[src/rtl/dcim_seq_ctrl.sv]
// Command sequencer for a digital compute-in-memory array. It streams weight
// loads and compute operands into the array and returns products through a small in-order FIFO.
module dcim_seq_ctrl #(
    parameter int DATA_WIDTH   = 32,
    parameter int ADDR_COUNT   = 64,
    parameter int ADDR_WIDTH   = 6,
    parameter int MULT_WIDTH   = 2 * DATA_WIDTH,
    parameter int FIFO_DEPTH   = 4,
    parameter int INIT_TIMEOUT = 16
) (
    input  logic                  clk,
    input  logic                  rst,
    input  logic                  cmd_valid,
    output logic                  cmd_ready,
    input  logic                  cmd_op,
    input  logic [ADDR_WIDTH-1:0] cmd_len,
    input  logic                  in_valid,
    output logic                  in_ready,
    input  logic [DATA_WIDTH-1:0] in_data,
    output logic                  pe_ce,
    output logic                  pe_init_enable,
    output logic [DATA_WIDTH-1:0] pe_data,
    input  logic                  pe_valid_out,
    input  logic [MULT_WIDTH-1:0] pe_data_out,
    input  logic                  pe_init_done,
    output logic                  res_valid,
    input  logic                  res_ready,
    output logic [MULT_WIDTH-1:0] res_data,
    output logic                  res_last,
    output logic                  busy,
    output logic                  done,
    output logic                  weights_loaded,
    output logic [2:0]            err
);

    localparam int CNT_W = ADDR_WIDTH + 1;
    localparam int PTR_W = (FIFO_DEPTH > 1) ? $clog2(FIFO_DEPTH) : 1;
    localparam int OCC_W = $clog2(FIFO_DEPTH + 1);
    localparam int SUM_W = OCC_W + 1;
    localparam int TMR_W = $clog2(INIT_TIMEOUT + 1);

    localparam logic [CNT_W-1:0] WORDS    = CNT_W'(ADDR_COUNT);
    localparam logic [CNT_W-1:0] CNT_ONE  = CNT_W'(1);
    localparam logic [OCC_W-1:0] OCC_ONE  = OCC_W'(1);
    localparam logic [SUM_W-1:0] DEPTH    = SUM_W'(FIFO_DEPTH);
    localparam logic [PTR_W-1:0] PTR_ONE  = PTR_W'(1);
    localparam logic [PTR_W-1:0] LAST_PTR = PTR_W'(FIFO_DEPTH - 1);
    localparam logic [TMR_W-1:0] TMR_ONE  = TMR_W'(1);
    localparam logic [TMR_W-1:0] TMO_LAST = TMR_W'(INIT_TIMEOUT - 1);

    typedef enum logic [2:0] {
        S_IDLE,
        S_LOAD,
        S_WAIT_INIT,
        S_COMPUTE,
        S_DRAIN
    } state_t;

    state_t                state;
    logic [CNT_W-1:0]      load_cnt;
    logic [CNT_W-1:0]      issued;
    logic [CNT_W-1:0]      len_q;
    logic [CNT_W-1:0]      res_cnt;
    logic [OCC_W-1:0]      outstanding;
    logic [OCC_W-1:0]      fifo_count;
    logic [PTR_W-1:0]      wr_ptr;
    logic [PTR_W-1:0]      rd_ptr;
    logic [TMR_W-1:0]      init_timer;
    logic [MULT_WIDTH-1:0] fifo_mem [FIFO_DEPTH];

    logic in_accept;
    logic issue_compute;
    logic pe_return;
    logic fifo_pop;

    function automatic logic [PTR_W-1:0] ptr_next(input logic [PTR_W-1:0] p);
        return (p == LAST_PTR) ? '0 : p + PTR_ONE;
    endfunction

    assign cmd_ready     = (state == S_IDLE);
    assign busy          = (state != S_IDLE);
    assign in_accept     = in_valid && in_ready;
    assign issue_compute = in_accept && (state == S_COMPUTE);
    // A product with nothing outstanding is spurious and must never reach the FIFO.
    assign pe_return     = pe_valid_out && (outstanding != '0);
    assign res_valid     = (fifo_count != '0);
    assign fifo_pop      = res_valid && res_ready;
    assign res_data      = res_valid ? fifo_mem[rd_ptr] : '0;
    assign res_last      = res_valid && ((res_cnt + CNT_ONE) == len_q);

    // Compute admission counts products still in flight plus those already
    // buffered, so a returning product always finds a free FIFO slot.
    always_comb begin
        // NOTE: every always_comb output gets a default first so no path leaves it unassigned (no latch).
        in_ready = 1'b0;
        case (state)
            S_LOAD:    in_ready = (load_cnt < WORDS);
            S_COMPUTE: in_ready = (issued < len_q) &&
                                  (({1'b0, outstanding} + {1'b0, fifo_count}) < DEPTH);
            default:   in_ready = 1'b0;
        endcase
    end

    // NOTE: the FIFO storage has no reset; fifo_count gates every read, so stale words are never visible.
    always_ff @(posedge clk) begin
        if (pe_return) fifo_mem[wr_ptr] <= pe_data_out;
    end

    always_ff @(posedge clk) begin
        // NOTE: sequential state uses non-blocking assignments only, so every read sees pre-edge values.
        if (rst) begin
            state          <= S_IDLE;
            load_cnt       <= '0;
            issued         <= '0;
            len_q          <= '0;
            res_cnt        <= '0;
            outstanding    <= '0;
            fifo_count     <= '0;
            wr_ptr         <= '0;
            rd_ptr         <= '0;
            init_timer     <= '0;
            pe_ce          <= 1'b0;
            pe_init_enable <= 1'b0;
            pe_data        <= '0;
            done           <= 1'b0;
            weights_loaded <= 1'b0;
            err            <= '0;
        end else begin
            done           <= 1'b0;
            pe_ce          <= in_accept;
            pe_init_enable <= in_accept && (state == S_LOAD);
            if (in_accept) pe_data <= in_data;

            if (issue_compute && !pe_return)      outstanding <= outstanding + OCC_ONE;
            else if (!issue_compute && pe_return) outstanding <= outstanding - OCC_ONE;

            if (pe_valid_out && (outstanding == '0)) err[1] <= 1'b1;

            if (pe_return) wr_ptr <= ptr_next(wr_ptr);
            if (fifo_pop) begin
                rd_ptr  <= ptr_next(rd_ptr);
                res_cnt <= res_cnt + CNT_ONE;
            end
            if (pe_return && !fifo_pop)      fifo_count <= fifo_count + OCC_ONE;
            else if (!pe_return && fifo_pop) fifo_count <= fifo_count - OCC_ONE;

            case (state)
                S_IDLE: begin
                    if (cmd_valid) begin
                        if (!cmd_op) begin
                            state          <= S_LOAD;
                            weights_loaded <= 1'b0;
                            load_cnt       <= '0;
                        end else if (weights_loaded) begin
                            state   <= S_COMPUTE;
                            len_q   <= (cmd_len == '0) ? WORDS : {1'b0, cmd_len};
                            issued  <= '0;
                            res_cnt <= '0;
                        end else begin
                            err[0] <= 1'b1;
                            done   <= 1'b1;
                        end
                    end
                end
                S_LOAD: begin
                    if (in_accept) begin
                        load_cnt <= load_cnt + CNT_ONE;
                        if (load_cnt == (WORDS - CNT_ONE)) begin
                            state      <= S_WAIT_INIT;
                            init_timer <= '0;
                        end
                    end
                end
                S_WAIT_INIT: begin
                    if (pe_init_done) begin
                        weights_loaded <= 1'b1;
                        done           <= 1'b1;
                        state          <= S_IDLE;
                    end else if (init_timer == TMO_LAST) begin
                        err[2] <= 1'b1;
                        done   <= 1'b1;
                        state  <= S_IDLE;
                    end else begin
                        init_timer <= init_timer + TMR_ONE;
                    end
                end
                S_COMPUTE: begin
                    if (in_accept) begin
                        issued <= issued + CNT_ONE;
                        if ((issued + CNT_ONE) == len_q) state <= S_DRAIN;
                    end
                end
                S_DRAIN: begin
                    if ((outstanding == '0) && (fifo_count == '0)) begin
                        done  <= 1'b1;
                        state <= S_IDLE;
                    end
                end
                default: state <= S_IDLE;
            endcase
        end
    end

endmodule

[config.mk]
export PLATFORM = asap7
export DESIGN_NAME = dcim_seq_ctrl
export DESIGN_NICKNAME = d
export VERILOG_FILES = /design/src/rtl/dcim_seq_ctrl.sv
export SDC_FILE = /design/constraint.sdc
export NUM_CORES = 1
export LEC_CHECK = 0
export BUFFER_PORTS_ARGS = -buffer_cell BUFx4_ASAP7_75t_R
export CORE_UTILIZATION = 63
export CORNER = BC
export DETAILED_ROUTE_END_ITERATION = 10
export PLACE_DENSITY = 0.87
export REMOVE_ABC_BUFFERS = 1
export SLEW_MARGIN = 20
export SYNTH_ARGS = -nofsm -noshare
export SYNTH_HDL_FRONTEND = slang
export SYNTH_SLANG_ARGS = --single-unit
[constraint.sdc]
# times in ps, capacitances in fF
create_clock -name clk -period 620 [get_ports clk]
set_input_delay 155 -clock clk [delete_from_list [all_inputs] [get_ports clk]]
set_output_delay 155 -clock clk [all_outputs]
set_load 5 [all_outputs]
# Yosys cells after proc, flatten, opt, wreduce, memory -nomap -nowiden
# Memory sizes are Yosys's and may differ from the RTL's. A register that Yosys moved wholly into a read port is not among the register bits.
# Cells that the tools add are included.
dict set report word_totals {
  n_memories 1
  output_inout_bits 108
  mem_bits_rw 256
  register_bits 85
  input_bits 110
}
# memory depth width read_ports rd_ports_with_merged_regs wr line
set memory_table {}
lappend memory_table {fifo_mem 4 64 1 1 1 69} ;# logic [MULT_WIDTH-1:0] fifo_mem [FIFO_DEPTH];
dict set report op_classes {
  eq_ne 24
  n_mux 54
  bitwise 2
  magnitude_cmp 3
  reduce_logical 37
  addsub 11
}
# op count
set op_table {}
lappend op_table {{$mux W7} 13}
lappend op_table {{$mux W64} 1}
lappend op_table {{$mux W3} 14}
lappend op_table {{$pmux W7 S2} 2}
lappend op_table {{$add A7 B1 Y7 const B} 3}
lappend op_table {{$mux W5} 4}
lappend op_table {{$ne A2 B2 Y1 const B} 8}
lappend op_table {{$reduce_and A4 Y1} 4}
lappend op_table {{$pmux W3 S5} 1}
lappend op_table {{$eq A7 B7 Y1} 2}
lappend op_table {{$logic_and A1 B1 Y1} 13}
lappend op_table {{$reduce_bool A2 Y1} 6}
lappend op_table {{$mux W1} 11}
lappend op_table {{$pmux W5 S2} 1}
lappend op_table {{$reduce_and A5 Y1} 2}
lappend op_table {{$logic_not A3 Y1} 3}
lappend op_table {{$reduce_bool A3 Y1} 3}
lappend op_table {{$mux W2} 4}
lappend op_table {{$ne A2 B1 Y1 const B} 4}
lappend op_table {{$reduce_and A8 Y1} 1}
lappend op_table {{$eq A7 B6 Y1 const B} 1}
lappend op_table {{$lt A7 B7 Y1} 1}
lappend op_table {{$lt A7 B7 Y1 const B} 1}
lappend op_table {{$add A3 B1 Y3 const B} 2}
lappend op_table {{other kinds (18)} 26}

# Longest topological paths before layout
# Gate-level depths: netlist (run 1).
dict set report depth {
  depth_word 10
  mapped_depth 11
  depth_no_buf 10
}

# Worst setup path before layout (run 1)
# Ideal clock, no wire load.
dict set report synth_path {
  path_type {reg2out}
  from {register res_cnt[0]}
  to {output res_last}
  path_buffers 0
  required_ps 465.0
  arrival_time_ps 188.1
  slack_ps 276.9
  path_stages_with_launch 8
  cell_sequence {DFFHQNx1 -> OR3x1 -> OR2x2 -> NOR2x1 -> XNOR2x2 -> NAND2x1 -> AOI21x1 -> OA211x2}
}
dict set report synth_via {
  elab_chain_cells 3
}
# item line
set synth_rtl {}
lappend synth_rtl {{start: declaration} 63} ;# logic [CNT_W-1:0] res_cnt;
lappend synth_rtl {{start signal: assignment} 142} ;# res_cnt <= res_cnt + CNT_ONE;
lappend synth_rtl {{$add A7 B1 Y7} 89} ;# assign res_last = res_valid && ((res_cnt + CNT_ONE) == len_q);
lappend synth_rtl {{$eq A7 B7 Y1} 89}
lappend synth_rtl {{$logic_and A1 B1 Y1} 89}
lappend synth_rtl {{end: declaration} 29} ;# output logic res_last,
# Every way passes these cells.

==> key figures, run 1 <==
Place
  • HPWL Detailed: between 2000 and 3000 µm
  • Worst setup timing slack at the placement stage: 193 ps
  • Routability congestion estimate from global placement: 0.565
  • IO buf count: about 220

Critical path
  • Crit path capture type: primary output
  • Startpoint type of the worst setup path: register
  • R2r startpoint: outstanding[0]
  • Worst setup path endpoint: res_data[3]
  • R2r setup slk: 195 ps
  • Required @ worst endpoint: 465 ps
  • Reg2reg path depth: 6
  • Critical register-to-register path endpoint: fifo_mem[2][25]
  • Arrival time at the worst endpoint: 350 ps
  • Maximum fanout along the worst path: a little under 90
  • Category of the most critical setup path: register to primary output

Logic synthesis
  • Dominant register cell in the synthesized netlist: DFFHQNx1
  • Register area share after synthesis: 43.2%
  • Top cell type's share of synthesized area: between 40% and 50%
  • Post-synthesis simple-gate area fraction: ~22%
  • Asr flop ratio synth: 0%
  • Adder and majority cell fraction of the synthesized area: 0.202%
  • Synth Instances: 1,852
  • Post-synthesis compound-gate area fraction: 25.0%
  • Main combinational cell family by area after synthesis: compound AO/OA/AOI/OAI gates
  • Leading post-synthesis cells by cell area: DFFHQNx1 43%, AO21x1 10%, NOR2x1 10%
  • Post-Syn Area: 231 µm²
  • Number of warnings issued by yosys: 1
  • Mean post-synth cell area: 0.125 µm²
  • Count of state elements after synthesis: 343
  • Cell taking the most area after synthesis: DFFHQNx1
  • Unique masters post-synth: 37
  • Share of the synthesized netlist area taken by xor and xnor gates: 1.66%

Timing
  • Transition time at the pin with the least slew margin: around 430 ps
  • Final Hold Fails: 0
  • RSZ-0062 raised after global routing: no
  • Final Skew: 4.58 ps
  • Slew margin rel.: -34.5%
  • Least setup slack across all paths after layout: 115 ps
  • Tcrit/Tclk final: 81.4%
  • Peak clock frequency supported by timing: around 2 GHz
  • Final hold slack: around 38 ps
  • Number of setup violations in the final report: 0
  • Sum Neg Setup Slack: 0 ps
  • Slew Viols, Final: 62
  • Min Clock Period, post-route: 505 ps

CTS
  • Number of buffers added for setup after CTS: 0
  • CTS tree: built
  • H-Tree Level Count: 2
  • Number of buffers on the longest clock path: 3
  • Clock transition at the register clock pins on the worst setup and hold paths after CTS: 12 ps
  • Cts repair resizes: 0
  • Hold-fix buffer count after cts: 0
  • Worst-Skew Late Latency: roughly 70 ps
  • Number of CTS-inserted buffers: 40
  • Root Buffer: BUFx4
  • Sinks on Clock Net: 343

Routing
  • Routed wire length on M4: 549 µm
  • Routed wire length on M3: 2040 µm
  • Post-DRT Antenna Nets: 0
  • Wire length reported by the detailed router: approximately 4300 µm
  • Iter 0 DRT Violations: 410
  • Drt via density: 7.29
  • Detailed-route via count: 15.8k
  • M2 layer wirelength in the final routing: 1610 µm
  • Routed wire length per instance: 2.00 µm
  • Pre-antenna DRT Iters: 4
  • DRC errors left: 0

Cells and area
  • Layout cell share with drive strength beyond 1: 33.7%
  • Area added between synthesis and finish: 12.8%
  • Number of fill cells: 1,767
  • Nets: 2,108
  • Area of the multi-input gates: between 100 and 150 µm²
  • Area taken by flip-flops and latches: 100 µm²
  • # diodes: 0

Global route
  • Total track usage: a little under an eighth
  • First-pass GRT wire length: 7020 µm
  • Largest net degree at the start of global routing: 129
  • Final global-route overflow total: 0
  • Vias in the first global route: 14.8k

Flow run
  • Count of max-cap constraint violations: 0

Power
  • Post-route total power: 3.53 mW
  • Peak supply drop: 0.00473 V
  • Leakage component of the power: approximately 170 nW
  • Power per cell area: 13,500 nW/µm²

Floorplan
  • Placeable core region: 361 µm²
  • Initial standard-cell utilization of the core: approximately 64%
  • Boundary pin count: 218
  • Vertical die dimension: 21.2 µm
  • Die Area: 448 µm²
  • Floorplan row count: 70
  • Die Span X: around 21 µm

Outcome
  • Failing checks: slew limit
  • Run status: complete, but fails checks

Min path
  • Path class of the lowest-slack min-delay path: register to register
-- critical path, stage by stage (launching register included) --
cell	delay (ps)
DFFHQNx3	123
BUFx3	49
NAND2x1	8
OA211x2	26
OA21x2	19
BUFx4	22
-- cells by family after synthesis --
family | count (synthesis)
buf+inv | 344
simple gates | 566
xor+xnor | 24
flops | 343
fa+ha+maj | 3
compound gates | 572
-- how the worst min path moves through the flow --
stage	to	start	depth (start not counted)
floorplan	init_timer[4]	init_timer[4]	1
global placement	init_timer[4]	init_timer[4]	1
detailed placement	init_timer[4]	init_timer[4]	1
CTS	init_timer[4]	init_timer[4]	1
global route	init_timer[4]	init_timer[4]	1
finish	init_timer[4]	init_timer[4]	1
-- cell usage in the layout, fill, tap and decap left out, types with 2 or more instances in the layout --
cell type and n:
AND2x2 26, AND3x1 27, AND3x4 4, AND4x1 5, AND5x1 2, AO21x1 276, AO32x1 6, AOI211x1 2
AOI21x1 9, BUFx12 4, BUFx16f 2, BUFx2 13, BUFx3 10, BUFx4 222, BUFx4f 12, BUFx6f 4
BUFx8 36, DFFHQNx1 342, INVx1 211, INVx2 2, MAJx2 2, NAND2x1 150, NOR2x1 267, NOR3x1 2
OA211x2 175, OA21x2 84, OAI21x1 13, OAI22x1 2, OR2x2 54, OR3x1 21, OR4x1 5, XNOR2x2 14
XOR2x2 10
-- sequential cells by signal, indices dropped and copies added (netlist names), 5 cells and up, named ones only --
register	flops
fifo_mem	256
issued	7
res_cnt	7
load_cnt	7
len_q	7
pe_data	32
init_timer	5
-- routing by layer --
metal	track usage [%]	vias to the layer above	part of all wire, %
M6	0	0	0
M5	2.62	0	3.1
M1	-	6384	-
M4	4.72	151	13
M7	0	-	0
M2	26.1	8333	37
M3	22.9	926	47
-- per-stage QoR --
step / instances / instance area (µm²) / util (%)
after floorplan: 1721 / 222 / -
after CTS: 2164 / 260 / 72.0
after global placement: 2091 / 250 / 69.1
final: 2166 / 261 / 72.2
after detailed placement: 2093 / 250 / 69.2
after global routing: 2166 / 261 / 72.2
-- power breakdown --
group | internal [mW] | total (mW) | switching (mW)
sequential | 1.13 | 1.27 | 0.146
combinational | 0.868 | 1.56 | 0.696
clock | 0.397 | 0.694 | 0.297
-- final cells by class --
type / count / share of cell area [%]
clock inverter: 1 / 0.0280
timing repair buffer: 234 / 9.37
clock buffer: 70 / 3.87
sequential: 343 / 38.4
tap: 140 / 1.57
multi-input combinational: 1165 / 43.2
inverter: 213 / 3.58
-- synthesized netlist by cell type (3+ instances only) --
library cell / count
AND2x2: 26
AND3x1: 31
AND4x1: 5
AO21x1: 276
AO32x1: 6
AOI21x1: 9
BUFx2: 126
BUFx3: 3
DFFHQNx1: 343
INVx1: 212
NAND2x1: 150
NOR2x1: 267
OA211x2: 175
OA21x2: 84
OAI21x1: 13
OR2x2: 54
OR3x1: 21
OR4x1: 5
XNOR2x2: 14
XOR2x2: 10
Note: power is estimated with default switching activity, not from simulation.
==> run 2: changes to the inputs <==
Settings changed: CORE_UTILIZATION 63 to 59, PLACE_DENSITY 0.87 to 0.82.
Clock period 620 ps to 515 ps, I/O delays scaled along.
==> run 2 against run 1 <==
Against the previous run:
- the flow now finishes without violations
- clock skew is 0.19 ps lower
- largest power group unchanged
- setup slack worse by 66 ps
- register-to-register slack better by 8 ps
- non-clock buffer count is 4 higher
- first-iteration DRC count is 32% lower
- combinational power is 21% higher
- count of clock-buffer cells in the layout is 5 lower
- clock power is 15% higher
- power is 19% higher
- sequential share of layout area hardly changed
==> key figures, run 2 (synthesis results as in run 1) <==
Timing
  • Min Clock Period, post-route: 466 ps
  • Peak clock frequency supported by timing: 2.15 GHz
  • Final hold slack: 38.2 ps
  • Slew margin rel.: between 40% and 50%
  • Final Skew: about 4.4 ps
  • Sum Neg Setup Slack: 0 ps
  • Slew Viols, Final: 0
  • Transition time at the pin with the least slew margin: ~190 ps
  • RSZ-0062 raised after global routing: no
  • Number of setup violations in the final report: 0
  • Tcrit/Tclk final: 90.5%
  • Final Hold Fails: 0

CTS
  • H-Tree Level Count: 2
  • Number of CTS-inserted buffers: 40
  • CTS tree: built
  • Root Buffer: BUFx4
  • Clock transition at the register clock pins on the worst setup and hold paths after CTS: 13 ps
  • Cts repair resizes: 0
  • Worst-Skew Late Latency: 73 ps
  • Number of buffers on the longest clock path: 3
  • Hold-fix buffer count after cts: 0
  • Sinks on Clock Net: 343
  • Number of buffers added for setup after CTS: 0

Cells and area
  • Most flops, register: fifo_mem
  • # diodes: 0
  • Area added between synthesis and finish: 12.7%
  • Design area: ~260 µm²
  • Layout cell share with drive strength beyond 1: 33.6%
  • Leading cell type in the layout, fill and taps excluded: DFFHQNx1
  • Registers with the most flip-flops: fifo_mem (256), pe_data (32)
  • Largest register FFs: 256
  • Highest-count cells in the layout ignoring fill and taps: 342 x DFFHQNx1, 276 x AO21x1, 267 x NOR2x1, 222 x BUFx4, 211 x INVx1
  • Nets: 2,112
  • Number of cells in the finished layout apart from fillers: between 2k and 2.5k

Power
  • Power per cell area: around 16,000 nW/µm²
  • Peak supply drop: 0.00457 V
  • Leakage component of the power: 171 nW

Critical path
  • Startpoint type of the worst setup path: register
  • R2r startpoint: outstanding[0]
  • Reg2reg path depth: 6
  • R2r setup slk: 203 ps
  • Arrival time at the worst endpoint: 337 ps
  • Category of the most critical setup path: register to primary output
  • Crit path capture type: primary output
  • Maximum fanout along the worst path: 104
  • Required @ worst endpoint: 386 ps
  • Critical register-to-register path endpoint: fifo_mem[2][57]

Flow run
  • Count of max-cap constraint violations: 0

Floorplan
  • Die Span X: 21.8 µm
  • Initial standard-cell utilization of the core: between 50% and 60%
  • Vertical die dimension: between 20 and 25 µm
  • Die Area: 475 µm²
  • Floorplan row count: 73
  • Placeable core region: 390 µm²
  • Boundary pin count: 218

Routing
  • DRC errors left: 0
  • Detailed-route via count: 15.6k
  • Pre-antenna DRT Iters: 4
  • Drt via density: 7.19
  • Wire length reported by the detailed router: 4290 µm
  • Post-DRT Antenna Nets: 0
  • Iter 0 DRT Violations: 278
  • Routed wire length per instance: around 2.0 µm

Outcome
  • Run status: finished clean

Min path
  • Hold path cells: 1
  • Path class of the lowest-slack min-delay path: register to register
  • Worst hold endpoint: init_timer[4]
  • Hold Crit Start: init_timer[4]

Global route
  • M4 layer usage reported by global route: 4.55%
  • Layer with the highest usage: M2
  • First-pass GRT wire length: between 6000 and 7000 µm
  • Fraction of M3 tracks used by global routing: 21.6%
  • Vias in the first global route: 14.7k
  • M2 Resource Use GR: 24.3%
  • Largest net degree at the start of global routing: approximately 110
  • Final global-route overflow total: 0
  • Total track usage: 10.9%

Place
  • IO buf count: between 200 and 250
  • Cell count after placement: 2,105
  • Placed inst area: 251 µm²
  • HPWL Detailed: 2820 µm
  • Routability congestion estimate from global placement: 0.554
==> run 2: worst max path at each step <==
stage,from,end,cells past startpoint
after CTS,register,res_data[10],4
after detailed placement,pe_valid_out,fifo_mem[0][14],7
after floorplan,register,res_data[0],2
final,register,res_data[10],4
after global routing,register,res_data[51],4
after global placement,pe_valid_out,fifo_mem[0][6],7
==> run 2: area by class of cell <==
type | instances | area [µm²]
multi-input combinational | 1165 | 113
clock inverter | 1 | 0.0729
clock buffer | 65 | 9.42
inverter | 213 | 9.35
tap | 146 | 4.26
timing repair buffer | 238 | 24.9
sequential | 343 | 100
fill | 2002 | 129
==> run 2: per-stage QoR <==
stage | worst slack (ps) | util (%) | power [mW]
2_1_floorplan | -318 | - | 3.04
6_report | 49.1 | 66.9 | 4.20
3_3_place_gp | 148 | 64.5 | 3.43
5_1_grt | 50.3 | 66.9 | 4.33
3_5_place_dp | 146 | 64.5 | 3.44
4_1_cts | 72.2 | 66.9 | 4.22
==> run 2: power by group <==
group          internal, mW  total, mW  switching, mW  leakage [nW]
clock network         0.450      0.798          0.348          7.91
registers              1.36       1.52          0.168          49.4
logic                  1.03       1.88          0.847           114
total                  2.84       4.20           1.36           171
==> run 2: critical path, cell delays in order, from the launching register on <==
cell and delay [ps]:
DFFHQNx3 87, BUFx24 44, OA211x2 48, OA21x2 18, BUFx4 22
==> run 2: routing by layer <==
layer	routed length [µm]	vias to the layer above
M7	0	-
M6	0	0
M5	151	0
M1	-	6387
M3	2020	838
M4	505	166
M2	1610	8215
==> run 3: changes to the inputs <==
Settings changed: CORE_UTILIZATION 59 to 53, PLACE_DENSITY 0.82 to 0.78.
Clock period 515 ps to 400 ps, I/O delays scaled along.
==> run 3 against run 2 <==
Against the previous run:
- critical path type unchanged
- setup slack lost 45 ps
- non-clock buffer count up 15
- clock skew is 0.93 ps higher
==> key figures, run 3 (synthesis results as in run 1) <==
Outcome
  • Run status: finished clean

Timing
  • Min Clock Period, post-route: 396 ps
  • Slew Viols, Final: 0
  • Tcrit/Tclk final: 99.1%
  • Final Skew: about 5.3 ps
  • Slew margin rel.: 51.8%
  • Transition time at the pin with the least slew margin: about 150 ps
  • Final Hold Fails: 0
  • Number of setup violations in the final report: 0
  • Peak clock frequency supported by timing: 2.52 GHz
  • Least setup slack across all paths after layout: 3.79 ps

Place
  • Cell count after placement: 2,123
  • Worst setup timing slack at the placement stage: 82.9 ps
  • Routability congestion estimate from global placement: 0.539
  • IO buf count: 217
  • Placed inst area: 253 µm²
  • HPWL Detailed: 2980 µm

Flow run
  • Count of max-cap constraint violations: 0

Floorplan
  • Vertical die dimension: between 20 and 25 µm
  • Die Area: between 500 and 600 µm²
  • Floorplan row count: 77
  • Placeable core region: 433 µm²
  • Initial standard-cell utilization of the core: 53.4%
  • Die Span X: 22.9 µm
  • Boundary pin count: approximately 220

Cells and area
  • Highest-count cells in the layout ignoring fill and taps: 341 x DFFHQNx1, 276 x AO21x1, 267 x NOR2x1, 222 x BUFx4, 211 x INVx1
  • Largest register FFs: 256
  • # diodes: 0
  • Number of cells in the finished layout apart from fillers: 2,195
  • Leading cell type in the layout, fill and taps excluded: DFFHQNx1
  • Nets: 2,127
  • Registers with the most flip-flops: fifo_mem (256), pe_data (32)
  • Most flops, register: fifo_mem
  • Design area: 263 µm²
  • Area added between synthesis and finish: 13.7%
  • Layout cell share with drive strength beyond 1: between 30% and 40%
  • Post-layout util: 60.7%

Critical path
  • Startpoint type of the worst setup path: register
  • Required @ worst endpoint: 300 ps
  • Arrival time at the worst endpoint: roughly 300 ps
  • Category of the most critical setup path: register to primary output
  • Worst setup path endpoint: res_data[16]
  • Crit path capture type: primary output
  • R2r setup slk: 110 ps
  • Reg2reg path depth: 7
  • R2r startpoint: state[0]
  • Critical register-to-register path endpoint: pe_data[24]
  • Maximum fanout along the worst path: 74

Global route
  • Final global-route overflow total: 0
  • Largest net degree at the start of global routing: 75
  • Vias in the first global route: roughly 15k
  • Total track usage: 10.1%
  • First-pass GRT wire length: 7150 µm

Power
  • Power per cell area: 20,600 nW/µm²
  • Leakage component of the power: between 150 and 200 nW
  • Peak supply drop: 0.00976 V

Routing
  • Post-DRT Antenna Nets: 0
  • DRC errors left: 0
  • Routed wire length on M3: 2050 µm
  • Routed wire length per instance: ~2 µm
  • Iter 0 DRT Violations: 340
  • Detailed-route via count: 15.8k
  • Wire length reported by the detailed router: 4480 µm
  • Routed wire length on M4: 489 µm
  • Pre-antenna DRT Iters: 4
  • Drt via density: 7.21
  • M2 layer wirelength in the final routing: 1780 µm

CTS
  • CTS tree: built
  • Sinks on Clock Net: 343
  • Clock transition at the register clock pins on the worst setup and hold paths after CTS: 12 ps
  • Number of buffers on the longest clock path: 3
  • Number of CTS-inserted buffers: 40
  • H-Tree Level Count: 2
  • Root Buffer: BUFx4
  • Worst-Skew Late Latency: about 75 ps

Min path
  • Path class of the lowest-slack min-delay path: register to register
[run 3: cell count changes in the layout (fill, tap and decap cells not counted), sizes merged]
cell | before | now
INV | 214 | 213
BUF | 303 | 320
[run 3: stage by stage]
step                      setup TNS (ps)  power [mW]  hold WS (ps)
after floorplan                   -55315        3.91          35.8
after global placement                 0        4.41          36.9
after detailed placement               0        4.43          38.2
after CTS                              0        5.45          39.2
after global routing              -0.183        5.59          38.7
final                                  0        5.42          39.4
[run 3: area by class of cell]
cell class	instances	area, µm²
multi-input cells	1165	113
clock buffers	67	9.64
inverters	213	9.35
fillers	2211	170
flip-flops and latches	343	100
repair buffers	253	26.8
well taps	154	4.49
[run 3: metal layers]
| layer | vias up | track usage (%) | share of wire (%) |
|---|---|---|---|
| M7 | - | 0 | 0 |
| M6 | 2 | 0 | 0 |
| M5 | 2 | 2.54 | 3.7 |
| M4 | 159 | 4.04 | 11 |
| M3 | 799 | 19.4 | 46 |
| M2 | 8445 | 23.7 | 40 |
| M1 | 6419 | - | - |
[run 3: how the worst min path moves through the flow]
stage                               from  slack [ps]  depth (start not counted)        endpoint
after floorplan            init_timer[4]          36                          1   init_timer[4]
after global placement     init_timer[4]          37                          1   init_timer[4]
after detailed placement   init_timer[4]          38                          1   init_timer[4]
after CTS                  init_timer[4]          39                          1   init_timer[4]
after global routing      pe_data_out[9]          39                          2  fifo_mem[2][9]
final                      init_timer[4]          39                          1   init_timer[4]
[run 3: what timing repair did]
item                                    CTS  global route
hold buffers                              0             0
gates resized for setup                   0             1
setup buffers                             0             5
endpoints found under the setup margin    0            17
[run 3: power by group]
part	switching [mW]	internal, mW
logic	1.11	1.32
clock network	0.452	0.588
registers	0.210	1.75
total	1.77	3.65
[run 3: worst max-delay path, stage by stage, from the launching register on]
cell and delay (ps):
DFFHQNx3 57, BUFx24 27, OA211x2 50, OA21x2 19, BUFx4 22
